`config.mk`:
```
export PLATFORM = asap7
export DESIGN_NAME = jtpang_vtiming
export DESIGN_NICKNAME = d
export VERILOG_FILES = /design/src/rtl/jtpang_vtiming.sv
export SDC_FILE = /design/constraint.sdc
export NUM_CORES = 1
export LEC_CHECK = 0
export BUFFER_PORTS_ARGS = -buffer_cell BUFx2_ASAP7_75t_R
export CAP_MARGIN = 5
export CORE_MARGIN = 1
export CORE_UTILIZATION = 53
export CORNER = WC
export CTS_CLUSTER_DIAMETER = 30
export DETAILED_ROUTE_END_ITERATION = 16
export GPL_TIMING_DRIVEN = 0
export HOLD_SLACK_MARGIN = 5.0
export PLACE_DENSITY = 0.81
export REMOVE_ABC_BUFFERS = 1
export SETUP_SLACK_MARGIN = 40.0
export SYNTH_ARGS = -nofsm -noshare
export SYNTH_HDL_FRONTEND = slang
export SYNTH_SLANG_ARGS = --single-unit
```
`constraint.sdc`:
```
# times in ps, capacitances in fF
create_clock -name clk -period 450 [get_ports clk]
set_input_delay 90 -clock clk [delete_from_list [all_inputs] [get_ports clk]]
set_output_delay 90 -clock clk [all_outputs]
set_load 2 [all_outputs]
```
`src/rtl/jtpang_vtiming.sv`:
```
// ---------------------------------------------------------------------------
// jtpang_vtiming
//   Video timing generator: 9-bit H/V raster counters, blanking and sync
//   strobes, flipped coordinates and NIRQ raster-line interrupt channels.
//
//   Optional build macro: JTPANG_IRQACK_EN
//     defined   : a pending flag is held until its irq_ack bit is seen
//     undefined : a pending flag lasts exactly one line; irq_ack is ignored
//
// Ports
//   clk       in   system clock
//   rst       in   synchronous, active-high reset
//   pxl_cen   in   pixel clock enable; all raster state advances only here
//   flip      in   screen flip, applied combinationally to hf/vf
//   irq_en    in   [NIRQ] per-channel interrupt mask (only gates int_n)
//   irq_ack   in   [NIRQ] per-channel acknowledge (JTPANG_IRQACK_EN only)
//   h, v      out  [9]  horizontal / vertical counters
//   hf        out  [9]  h XOR flip
//   vf        out  [8]  v[7:0] XOR flip
//   LHBL      out  high during active horizontal region
//   LVBL      out  high during active vertical region
//   HS, VS    out  horizontal / vertical sync
//   irq_pend  out  [NIRQ] pending flags
//   int_n     out  registered, active-low OR of enabled pending flags
// ---------------------------------------------------------------------------
module jtpang_vtiming #(
  parameter logic [8:0]          HCNT_END  = 9'd511,
  parameter logic [8:0]          HB_START  = 9'd447,
  parameter logic [8:0]          HB_END    = 9'd63,
  parameter logic [8:0]          HS_START  = 9'd495,
  parameter logic [8:0]          HS_END    = 9'd31,
  parameter logic [8:0]          VCNT_END  = 9'd263,
  parameter logic [8:0]          VB_START  = 9'd240,
  parameter logic [8:0]          VB_END    = 9'd0,
  parameter logic [8:0]          VS_START  = 9'd244,
  parameter logic [8:0]          VS_END    = 9'd247,
  parameter int                  NIRQ      = 2,
  parameter logic [NIRQ*9-1:0]   IRQ_LINES = {9'd240, 9'd96}
) (
  input  logic            clk,
  input  logic            rst,
  input  logic            pxl_cen,
  input  logic            flip,
  input  logic [NIRQ-1:0] irq_en,
  input  logic [NIRQ-1:0] irq_ack,
  output logic [8:0]      h,
  output logic [8:0]      v,
  output logic [8:0]      hf,
  output logic [7:0]      vf,
  output logic            LHBL,
  output logic            LVBL,
  output logic            HS,
  output logic            VS,
  output logic [NIRQ-1:0] irq_pend,
  output logic            int_n
);

  logic            h_wrap;
  logic [8:0]      h_nxt;
  logic [8:0]      v_nxt;
  logic [NIRQ-1:0] irq_hit;

  // Next-count values. All edge detection below compares against the value
  // h is about to take, so "h becomes X" is a single equality test.
  always_comb begin
    // NOTE: every combinational output gets a default first so no path can
    // leave it unassigned and infer a latch.
    h_wrap  = (h == HCNT_END);
    h_nxt   = h_wrap ? 9'd0 : h + 9'd1;
    v_nxt   = v;
    irq_hit = '0;
    if (h_wrap) begin
      v_nxt = (v == VCNT_END) ? 9'd0 : v + 9'd1;
    end
    // A line beyond VCNT_END can never equal v_nxt, so such a channel
    // never fires; channels sharing a line fire together.
    for (int k = 0; k < NIRQ; k++) begin
      irq_hit[k] = h_wrap && (v_nxt == IRQ_LINES[k*9 +: 9]);
    end
  end

  assign hf = h ^ {9{flip}};
  assign vf = v[7:0] ^ {8{flip}};

  // NOTE: all sequential state uses non-blocking assignments so every
  // register samples the pre-edge values regardless of statement order.
  always_ff @(posedge clk) begin
    if (rst) begin
      h        <= 9'd0;
      v        <= 9'd0;
      LHBL     <= 1'b0;
      LVBL     <= 1'b0;
      HS       <= 1'b0;
      VS       <= 1'b0;
      irq_pend <= '0;
      int_n    <= 1'b1;
    end else begin
      if (pxl_cen) begin
        h <= h_nxt;
        v <= v_nxt;

        // Edge-triggered toggles make wrap-around ranges (END < START) free.
        if (h_nxt == HB_START)    LHBL <= 1'b0;
        else if (h_nxt == HB_END) LHBL <= 1'b1;

        if (h_nxt == HS_START)    HS <= 1'b1;
        else if (h_nxt == HS_END) HS <= 1'b0;

        // Vertical strobes change only at the horizontal reference points,
        // tested against the line currently being drawn.
        if (h_nxt == HB_START) begin
          if (v == VB_START)    LVBL <= 1'b0;
          else if (v == VB_END) LVBL <= 1'b1;
        end

        if (h_nxt == HS_START) begin
          if (v == VS_START)    VS <= 1'b1;
          else if (v == VS_END) VS <= 1'b0;
        end
      end

`ifdef JTPANG_IRQACK_EN
      // Ack clears on any clk edge; a set arriving on the same edge wins.
      irq_pend <= (irq_pend & ~irq_ack) | (pxl_cen ? irq_hit : '0);
`else
      // One-line pulse: each line start reloads the flags from the hits.
      if (pxl_cen && h_wrap) irq_pend <= irq_hit;
`endif

      // Refreshed every clk so the interrupt follows the flags one clk late
      // even while the pixel enable is low.
      int_n <= ~|(irq_pend & irq_en);
    end
  end

`ifndef JTPANG_IRQACK_EN
  logic unused_ack;
  assign unused_ack = ^irq_ack;
`endif

endmodule
```
# Word-level counts from Yosys, hierarchy flattened
# Cells that the tools add are included.
totals:
  regBits: 25
  out_inout_bits: 42
classes:
  n_addsub: 2
  eq_ne: 11
  muxes: 11
  n_bitwise: 3
  reduce_logical: 14
op_table:
  columns: ["cell", "count"]
  rows:
  - ["== test 9 x 8 -> 1 bit (second input constant)", 4]
  - ["== test 9 bit (second input constant)", 4]
  - ["two-way mux 9 bit", 3]
  - ["adder 9 x 1 -> 9 bit (second input constant)", 2]
  - ["== test 9 x 5 -> 1 bit (second input constant)", 1]
  - ["== test 9 x 6 -> 1 bit (second input constant)", 1]
  - ["== test 9 x 7 -> 1 bit (second input constant)", 1]
  - ["logical NOT 9 bit", 1]
  - ["bitwise XOR 9 bit", 1]
  - ["two-way mux 1 bit", 8]
  - ["nonzero test 2 bit", 4]
  - ["bitwise XOR 8 bit", 1]
  - ["AND reduction 3 bit", 2]
  - ["AND reduction 2 bit", 2]
  - ["logical AND 1 bit", 3]
  - ["AND 2 bit", 1]
  - ["OR reduction 2 bit", 1]
  - ["logical NOT 1 bit", 1]

# Depth between registers and ports, before layout
# Gate-level depths: netlist of run 1.
depth:
  word_depth: 5
  depth_mapped: 8

# Least setup slack after synthesis of run 1
# No wires, ideal clock.
synth_timing:
  path_type: "register to register"
  startpoint: "register h[6]"
  endpoint: "register irq_pend[0]"
  arrival_time_ps: 403.0
  required_time_ps: 420.2
  path_slack_ps: 17.2
  path_stages_with_launch: 8
  cell_sequence: "DFFHQNx1 BUFx6f OR5x2 OR2x6 NOR2x2 AOI22x1 OR5x1 AOI211x1"
synth_via:
  elab_chain_len: 4
  elab_cells_between_ends: 5
synth_rtl:
  columns: ["element", "line", "rtl"]
  rows:
  - ["start: declaration", "46", "output logic [8:0] h,"]
  - ["start signal: assignment", "99", "h <= h_nxt;"]
  - ["== test 9 bit (*)", "68", "h_wrap = (h == HCNT_END);"]
  - ["two-way mux 9 bit", "72", "if (h_wrap) begin"]
  - ["== test 9 x 7 -> 1 bit", "78", "irq_hit[k] = h_wrap && (v_nxt == IRQ_LINES[k*9 +: 9]);"]
  - ["logical AND 1 bit", "78", null]
  - ["end signal: assignment", "127", "if (pxl_cen && h_wrap) irq_pend <= irq_hit;"]
  - ["end: declaration", "54", "output logic [NIRQ-1:0] irq_pend,"]
# Mark *: on every way between the ends. The rest lies on a longest branch, timed or not.
# A chain may end at the register's enable or synchronous reset.

# Worst setup path after layout of run 1
layout_timing:
  startpoint: "register h[3]"
  endpoint: "register LHBL"
layout_via:
  elab_chain_len: 5
  elab_cells_between_ends: 8
layout_rtl:
  columns: ["element", "line", "rtl"]
  rows:
  - ["adder 9 x 1 -> 9 bit or == test 9 bit (tied branches)", "69, 68", null]
  - ["two-way mux 9 bit (*)", "69", "h_nxt = h_wrap ? 9'd0 : h + 9'd1;"]
  - ["== test 9 bit or == test 9 x 6 -> 1 bit (tied branches)", "103, 104", null]
  - ["nonzero test 2 bit (no source line)", null, null]
  - ["AND reduction 2 bit (no source line)", null, null]
  - ["end signal: assignment", "91", "LHBL <= 1'b0;"]
  - ["end signal: assignment", "103", "if (h_nxt == HB_START) LHBL <= 1'b0;"]
  - ["end signal: assignment", "104", "else if (h_nxt == HB_END) LHBL <= 1'b1;"]
  - ["end: declaration", "50", "output logic LHBL,"]
# Marked as above.

==> impl_metrics.yaml, run 1 <==
yosys:
  yosysUniqueCellTypes: 36
  yosysWarningCount: 1
  synthTopCellsByArea: "DFFHQNx1 (30%), XNOR2x2 (15%), INVx1 (5.3%)"
  ys_async_sr_fraction: 0
  ys_ff_latch: 25
  synthesis.instances: 192
  yosysTopAreaCellShare: 0.302
  synth_area_um2: 24.2
  ys_seq_area_frac: 0.302
  synth_top_area_cell: "DFFHQNx1"
  ys.flop_type: "DFFHQNx1"
  synth.avg_cell_area_um2: 0.126
finish:
  fin_util: 0.756
  layout_common_cells: "BUFx2 (76), INVx1 (29), DFFHQNx1 (23), XNOR2x2 (23), BUFx3 (22)"
  diodes: 0
  nFillCells: 205
  final_area_um2: 32.8
  drive_above_1_share: 0.570
  final_common_cell: "BUFx2"
  nets: 288
  syn2layout_area_growth_pct: 35.8
die:
  die_area_um2: 76.6
  start_util: 0.557
  die_h_um: 8.75
  core-area_um2: 43.4
  num_io_pins: 50
  die_width_um: 8.75
  std_cell_rows: 24
drt:
  num_vias: 2141
  first_iter_violations: 23
  drc: 0
  routed-wl-m3_um: 305
  ant_nets: 0
  wl_m2_um: 205
  wl_per_cell_um: 1.80
  route.m4.wl_um: 60
  finalWirelength_um: 589
  dr.pass1.iters: 3
  post_drt_via_cell_ratio: 6.55
pwr:
  internal_power_mw: 0.0740
  seqPwrFrac: 0.538
  power_density_nw_per_um2: 3030
  switchingPower_mw: 0.0250
  p_clk_frac: 0.293
  ir_worst_vdd_uv: 1130
  swShare: 0.251
  combinationalPowerShare: 0.169
  leakage_nw: 482
setup_path:
  end_kind: "flip-flop"
  crit_fanout: 5
  r2r_setup_slack_ps: 14
  crit_type: "reg -> reg"
  cp-start-kind: "flip-flop"
  cp.required_ps: 508
  cp.arrival_ps: 494
timing:
  max_freq_mhz: 2290
  finalHoldViolCount: 0
  finalCriticalPeriod_ps: 436
  hold-worst-slack_ps: 40.7
  max_slew_margin: 0.411
  setup_violations: 0
  min_period_over_period: 0.969
  rsz0062_at_grt: "yes"
  fin_setup_tns_ps: 0
  tightest_slew_ps: 189
  skew_ps: 8.94
  timing.final.ws_setup_ps: 13.8
  slew_viol_final: 0
clock_tree:
  cts_tree: "built"
  cts.clk_slew.worst_paths_ps: 71
  cts_max_path_buffers: 2
  numClockSinks: 25
  hold_buffers: 0
  numCtsBuffers: 3
  cts_htree_levels: 1
  clockRootBuffer: "BUFx2"
  clk_latency_ps: 78
placed_design:
  post-place-ws_ps: -40.7
  gp_congestion: 0.503
  post_dp_cell_area_um2: 27.8
  io_buffers: 47
  dp_hpwl_um: 345
grt:
  grt_max_degree: 18
  grt_overflow_total: 0
  grt_pass1_vias: 1851
  groute.usage.overall: 0.0888
  grt_pass1_wl_um: 866
run:
  cap_violations: 0
outcome:
  outcome: "finished, final reports clean"
worst_hold_path:
  min_path_type: "in -> reg"
-- state kept, by name, summed over array words and instances (netlist names) --
signal and flops:
v 9, LVBL 1, HS 1, h 9, LHBL 1, VS 1
irq_pend 2, int_n 1
-- power by group through the flow --
stage / Clock [mW] / Combinational, mW / Sequential, mW
6_report: 0.0291 / 0.0168 / 0.0535
5_1_grt: 0.0309 / 0.0175 / 0.0535
4_1_cts: 0.0285 / 0.0161 / 0.0534
3_5_place_dp: 0 / 0.0147 / 0.0559
3_3_place_gp: 0 / 0.0147 / 0.0559
2_1_floorplan: 0 / 0.00899 / 0.0557
-- synthesized netlist by cell type (all sizes together) (3+ instances only) --
| master | count |
|---|---|
| AND4 | 6 |
| XNOR2 | 24 |
| OR4 | 5 |
| AOI211 | 3 |
| OR2 | 3 |
| INV | 29 |
| OA21 | 3 |
| OAI21 | 5 |
| AND2 | 9 |
| NOR2 | 9 |
| AND5 | 4 |
| BUF | 15 |
| OA211 | 3 |
| DFFHQN | 25 |
| AO21 | 9 |
| NAND2 | 9 |
| OR3 | 7 |
| OR5 | 5 |
| AND3 | 10 |
-- cells by family (layout without fill, tap and decap cells) --
kind of cell | Yosys count | in the layout | share of synthesized area
AOI/OAI and AO/OA | 30 | 30 | 0.145
xor gates and xnor gates | 24 | 24 | 0.160
buffers and inverters | 44 | 131 | 0.102
DFF | 25 | 25 | 0.302
and+or+nand+nor | 69 | 69 | 0.291
-- routing by layer --
layer	track usage	up-vias	share of wire
M7	0	-	0
M6	0	0	0
M5	0.0219	0	0.031
M4	0.0257	26	0.10
M3	0.193	150	0.52
M2	0.187	1152	0.35
M1	-	813	-
-- final timing paths --
kind,startpoint,endpoint,cells after the start
max reg2reg,h[3],LHBL,6
max,h[3],LHBL,6
min reg2reg,irq_pend[1],irq_pend[1],2
min,irq_en[1],int_n,3
-- repair_timing --
item                                    in CTS  in global routing
endpoints found under the setup margin      10                 14
pin swaps                                   11                 11
resized for setup                            5                 16
gates cloned                                 0                  0
setup buffers                               39                 12
-- metrics by stage --
step | total power, mW | instances
floorplan | 0.0647 | 177
global placement | 0.0705 | 272
detailed placement | 0.0706 | 272
CTS | 0.0980 | 315
global route | 0.102 | 327
finish | 0.0994 | 327
-- area by class of cell --
cell class                      count  area (um2)  share of cell area
Sequential cell                    25        7.32               0.223
Tap cell                           48        1.40              0.0426
Clock buffer                        4       0.423              0.0129
Multi-Input combinational cell    123        14.7               0.449
Timing Repair Buffer               98        7.68               0.234
Inverter                           29        1.27              0.0386
-- critical path, cell delays in order, from the launching register on --
cell,delay (ps)
DFFHQNx1,111
OR4x2,94
XNOR2x2,58
NAND2x1,18
OR5x1,73
AO221x1,48
INVx1,14
Power figures use the tool's default switching activity.
==> run 2: changes to the inputs <==
CORE_UTILIZATION = 47   (was 53)
CTS_CLUSTER_DIAMETER = unset   (was 30)
PLACE_DENSITY = 0.73   (was 0.81)
==> impl_metrics.yaml, run 2 (synthesized netlist as in run 1, its figures left out) <==
finish:
  final_area_um2: 32.7
  final_common_cell: "BUFx2"
  diodes: 0
  nets: 285
  drive_above_1_share: 0.569
  top_regs: "h (9), v (9), irq_pend (2)"
  syn2layout_area_growth_pct: 35.3
  layout_common_cells: "BUFx2 (83), INVx1 (29), DFFHQNx1 (23), XNOR2x2 (23), BUFx3 (13)"
grt:
  groute.usage.overall: 0.0747
  grt_pass1_vias: 1844
  grt_max_degree: 18
  grt_pass1_wl_um: 824
  grt_overflow_total: 0
clock_tree:
  numCtsBuffers: 3
  cts.clk_slew.worst_paths_ps: 70
  cts_htree_levels: 1
  hold_buffers: 0
  clk_latency_ps: 78
  clockRootBuffer: "BUFx2"
  cts_tree: "built"
  cts_max_path_buffers: 2
  numClockSinks: 25
setup_path:
  critPathBufInv: 1
  reg2regPathDepth: 6
  cp-start-kind: "flip-flop"
  path_depth: 6
  end_kind: "flip-flop"
  cp.arrival_ps: 489
  crit_family: "simple AND/OR/NAND/NOR gates"
  cp.required_ps: 507
  path_cells: "OR4x2, XNOR2x2, BUFx3, AND5x2, AO21x1, AND3x1"
  crit_fanout: 5
  crit_type: "reg -> reg"
  crit_path_top_delay_cell: "DFFHQNx1"
  slowest_delay_ps: 108
pwr:
  power_density_nw_per_um2: 3040
  switchingPower_mw: 0.0250
  leakage_nw: 467
  power_mw: 0.0995
  swShare: 0.251
  ir_worst_vdd_uv: 1150
  internal_power_mw: 0.0741
  p_clk_frac: 0.294
  seqPwrFrac: 0.537
  combinationalPowerShare: 0.169
drt:
  post_drt_via_cell_ratio: 6.03
  ant_nets: 0
  routed-wl-m3_um: 252
  wl_m2_um: 217
  num_vias: 1979
  drc: 0
  dr.pass1.iters: 2
  first_iter_violations: 23
  wl_per_cell_um: 1.59
  finalWirelength_um: 523
  route.m4.wl_um: 37
  top_layer: "M5"
die:
  die_h_um: 9.17
  num_io_pins: 50
  std_cell_rows: 26
  start_util: 0.483
  core-area_um2: 50.0
  die_width_um: 9.17
  die_area_um2: 84.1
timing:
  max_slew_margin: 0.423
  setup_violations: 0
  fin_setup_tns_ps: 0
  timing.final.ws_setup_ps: 18.0
  finalHoldViolCount: 0
  slew_viol_final: 0
  rsz0062_at_grt: "yes"
  tightest_slew_ps: 184
  max_freq_mhz: 2310
  finalCriticalPeriod_ps: 432
  skew_ps: 7.90
  min_period_over_period: 0.960
worst_hold_path:
  min_path_type: "in -> reg"
  min_path_cells: 3
placed_design:
  io_buffers: 47
  post_dp_cell_area_um2: 27.9
  gp_congestion: 0.498
  dp_hpwl_um: 351
  post-place-ws_ps: -40.0
outcome:
  outcome: "finished, final reports clean"
run:
  cap_violations: 0
[run 2: changes by cell type in the layout (fill, tap and decap cells not counted), sizes merged]
cell and delta:
BUF -3
[run 2: what timing repair did]
action                                  CTS  global route
setup buffers                            35            13
pin swaps                                13             6
resized for setup                         5             9
endpoints found under the setup margin   10            16
endpoints found under the hold margin     0             0
[run 2: per-layer routing]
| layer | global-route usage | vias up |
|---|---|---|
| M1 | - | 808 |
| M6 | 0 | 0 |
| M3 | 0.152 | 95 |
| M5 | 0.0215 | 0 |
| M4 | 0.0211 | 24 |
| M7 | 0 | - |
| M2 | 0.166 | 1052 |
[run 2: final timing paths]
| check | startpoint | slack, ps | endpoint |
|---|---|---|---|
| worst min-delay path | irq_en[1] | 40 | int_n |
| worst max register to register | h[3] | 18 | LVBL |
| worst max-delay path | h[3] | 18 | LVBL |
| worst min register to register | HS | 96 | HS |
[run 2: metrics by stage]
step,std cells,util,hold slack (ps)
global route,328,0.653,38.9
finish,328,0.653,39.7
CTS,315,0.626,43.4
detailed placement,276,0.558,96.7
global placement,276,0.558,95.0
floorplan,177,-,81.3
[run 2: final cells by class]
type / count / area, um2
well taps: 52 / 1.52
fillers: 288 / 17.4
flip-flops and latches: 25 / 7.32
inverters: 29 / 1.27
multi-input cells: 123 / 14.9
clock buffers: 4 / 0.423
repair buffers: 95 / 7.26
[run 2: power by group through the flow]
stage	logic (mW)	registers [mW]	clock network, mW
after floorplan	0.00899	0.0557	0
after global placement	0.0147	0.0559	0
after detailed placement	0.0147	0.0559	0
after CTS	0.0157	0.0534	0.0289
after global routing	0.0176	0.0535	0.0305
final	0.0168	0.0534	0.0293
[run 2: worst reg2reg max path, stage delays in order (launching register included)]
cell      delay, ps
DFFHQNx1        108
OR4x2            95
XNOR2x2          57
BUFx3            28
AND5x2           59
AO21x1           30
AND3x1           36
==> run 3: changes to the inputs <==
CTS_BUF_LIST = BUFx16f_ASAP7_75t_R   (was unset)
==> impl_metrics.yaml, run 3 (synthesized netlist as in run 1, its figures left out) <==
grt:
  groute.usage.overall: 0.0763
  grt_pass1_vias: 1876
  grt_pass1_wl_um: 838
  grt_overflow_total: 0
  grt_max_degree: 18
finish:
  drive_above_1_share: 0.563
  nets: 281
  syn2layout_area_growth_pct: 35.4
  top_regs: "h (9), v (9), irq_pend (2)"
  final_area_um2: 32.7
  fin_util: 0.654
  layout_common_cells: "BUFx2 (82), INVx1 (28), DFFHQNx1 (23), XNOR2x2 (23), AND3x1 (10)"
  final_common_cell: "BUFx2"
  nFillCells: 276
  diodes: 0
clock_tree:
  cts_max_path_buffers: 2
  cts_tree: "built"
  cts.clk_slew.worst_paths_ps: 18
  numClockSinks: 25
  hold_buffers: 0
  cts_htree_levels: 1
  clk_latency_ps: 52
  clockRootBuffer: "BUFx16f"
  numCtsBuffers: 3
timing:
  rsz0062_at_grt: "yes"
  tightest_slew_ps: 189
  finalCriticalPeriod_ps: 414
  max_slew_margin: 0.410
  finalHoldViolCount: 0
  min_period_over_period: 0.921
  timing.final.ws_setup_ps: 35.7
  max_freq_mhz: 2410
  skew_ps: 2.92
  hold-worst-slack_ps: 80.5
  slew_viol_final: 0
  setup_violations: 0
placed_design:
  gp_congestion: 0.498
  dp_hpwl_um: 351
  post-place-ws_ps: -40.0
  post_dp_cell_area_um2: 27.9
  io_buffers: 47
drt:
  post_drt_via_cell_ratio: 6.11
  first_iter_violations: 23
  finalWirelength_um: 524
  drc: 0
  dr.pass1.iters: 2
  wl_per_cell_um: 1.62
  num_vias: 1981
  ant_nets: 0
die:
  num_io_pins: 50
  die_area_um2: 84.1
  core-area_um2: 50.0
  die_h_um: 9.17
  die_width_um: 9.17
  std_cell_rows: 26
  start_util: 0.483
pwr:
  power_density_nw_per_um2: 3870
  combinationalPowerShare: 0.130
  leakage_nw: 468
  p_clk_frac: 0.443
  swShare: 0.219
  seqPwrFrac: 0.428
  internal_power_mw: 0.0983
  ir_worst_vdd_uv: 1660
  switchingPower_mw: 0.0277
setup_path:
  crit_path_top_delay_cell: "OR4x2"
  crit_fanout: 5
  cp.arrival_ps: 447
  slowest_delay_ps: 94
  cp-start-kind: "flip-flop"
  path_cells: "OR4x2, XNOR2x2, NAND2x1, OR5x1, AO221x1, INVx1"
  crit_type: "reg -> reg"
  cp.required_ps: 483
  end_kind: "flip-flop"
worst_hold_path:
  min_path_type: "in -> reg"
outcome:
  outcome: "finished, final reports clean"
run:
  cap_violations: 0
run 3: cell count changes in the layout (fill, tap and decap cells not counted), sizes merged:
cell,delta
INV,+1
BUF,-5
run 3: worst paths after layout:
| check | start | endpoint | slack [ps] | depth (start not counted) |
|---|---|---|---|---|
| hold reg to reg | irq_pend[1] | irq_pend[1] | 96 | 2 |
| hold / removal | rst | v[6] | 81 | 2 |
| setup reg to reg | h[3] | LHBL | 36 | 6 |
| setup / recovery | h[3] | LHBL | 36 | 6 |
run 3: area by class of cell:
| class | instances | area, um2 | share of cell area |
|---|---|---|---|
| Tap cell | 52 | 1.52 | 0.0464 |
| Clock inverter | 1 | 0.0583 | 0.00178 |
| Timing Repair Buffer | 91 | 6.82 | 0.209 |
| Clock buffer | 3 | 0.962 | 0.0294 |
| Sequential cell | 25 | 7.32 | 0.224 |
| Inverter | 29 | 1.30 | 0.0397 |
| Multi-Input combinational cell | 123 | 14.7 | 0.450 |
run 3: layer usage:
| metal | part of all wire | vias up | wire length (um) | GRT usage |
|---|---|---|---|---|
| M4 | 0.082 | 27 | 43 | 0.0249 |
| M1 | - | 798 | - | - |
| M3 | 0.49 | 116 | 257 | 0.156 |
| M5 | 0.029 | 0 | 15 | 0.0215 |
| M2 | 0.40 | 1040 | 207 | 0.166 |
| M6 | 0 | 0 | 0 | 0 |
| M7 | 0 | - | 0 | 0 |
run 3: power by group through the flow:
stage	combinational (mW)	clock, mW	sequential (mW)
6_report	0.0164	0.0560	0.0541
5_1_grt	0.0172	0.0577	0.0541
4_1_cts	0.0162	0.0556	0.0541
3_5_place_dp	0.0147	0	0.0559
3_3_place_gp	0.0147	0	0.0559
2_1_floorplan	0.00899	0	0.0557
run 3: worst max-delay path, delay by kind of cell (launching register included):
family | cells | cell delay, ps
AOI/OAI and AO/OA | 1 | 47
DFF | 1 | 91
buffers and inverters | 1 | 15
and+or+nand+nor | 3 | 185
xor gates and xnor gates | 1 | 55
run 3: timing repair:
action,in CTS,in global routing
gates resized for setup,7,1
setup buffers,35,9
setup endpoints to repair,7,6
pin swaps,9,7
run 3: through the flow:
stage / setup TNS [ps] / std cells / power [mW]
after floorplan: 0 / 177 / 0.0647
after global placement: -67.2 / 276 / 0.0705
after detailed placement: -71.0 / 276 / 0.0706
after CTS: 0 / 315 / 0.126
after global routing: 0 / 324 / 0.129
final: 0 / 324 / 0.126
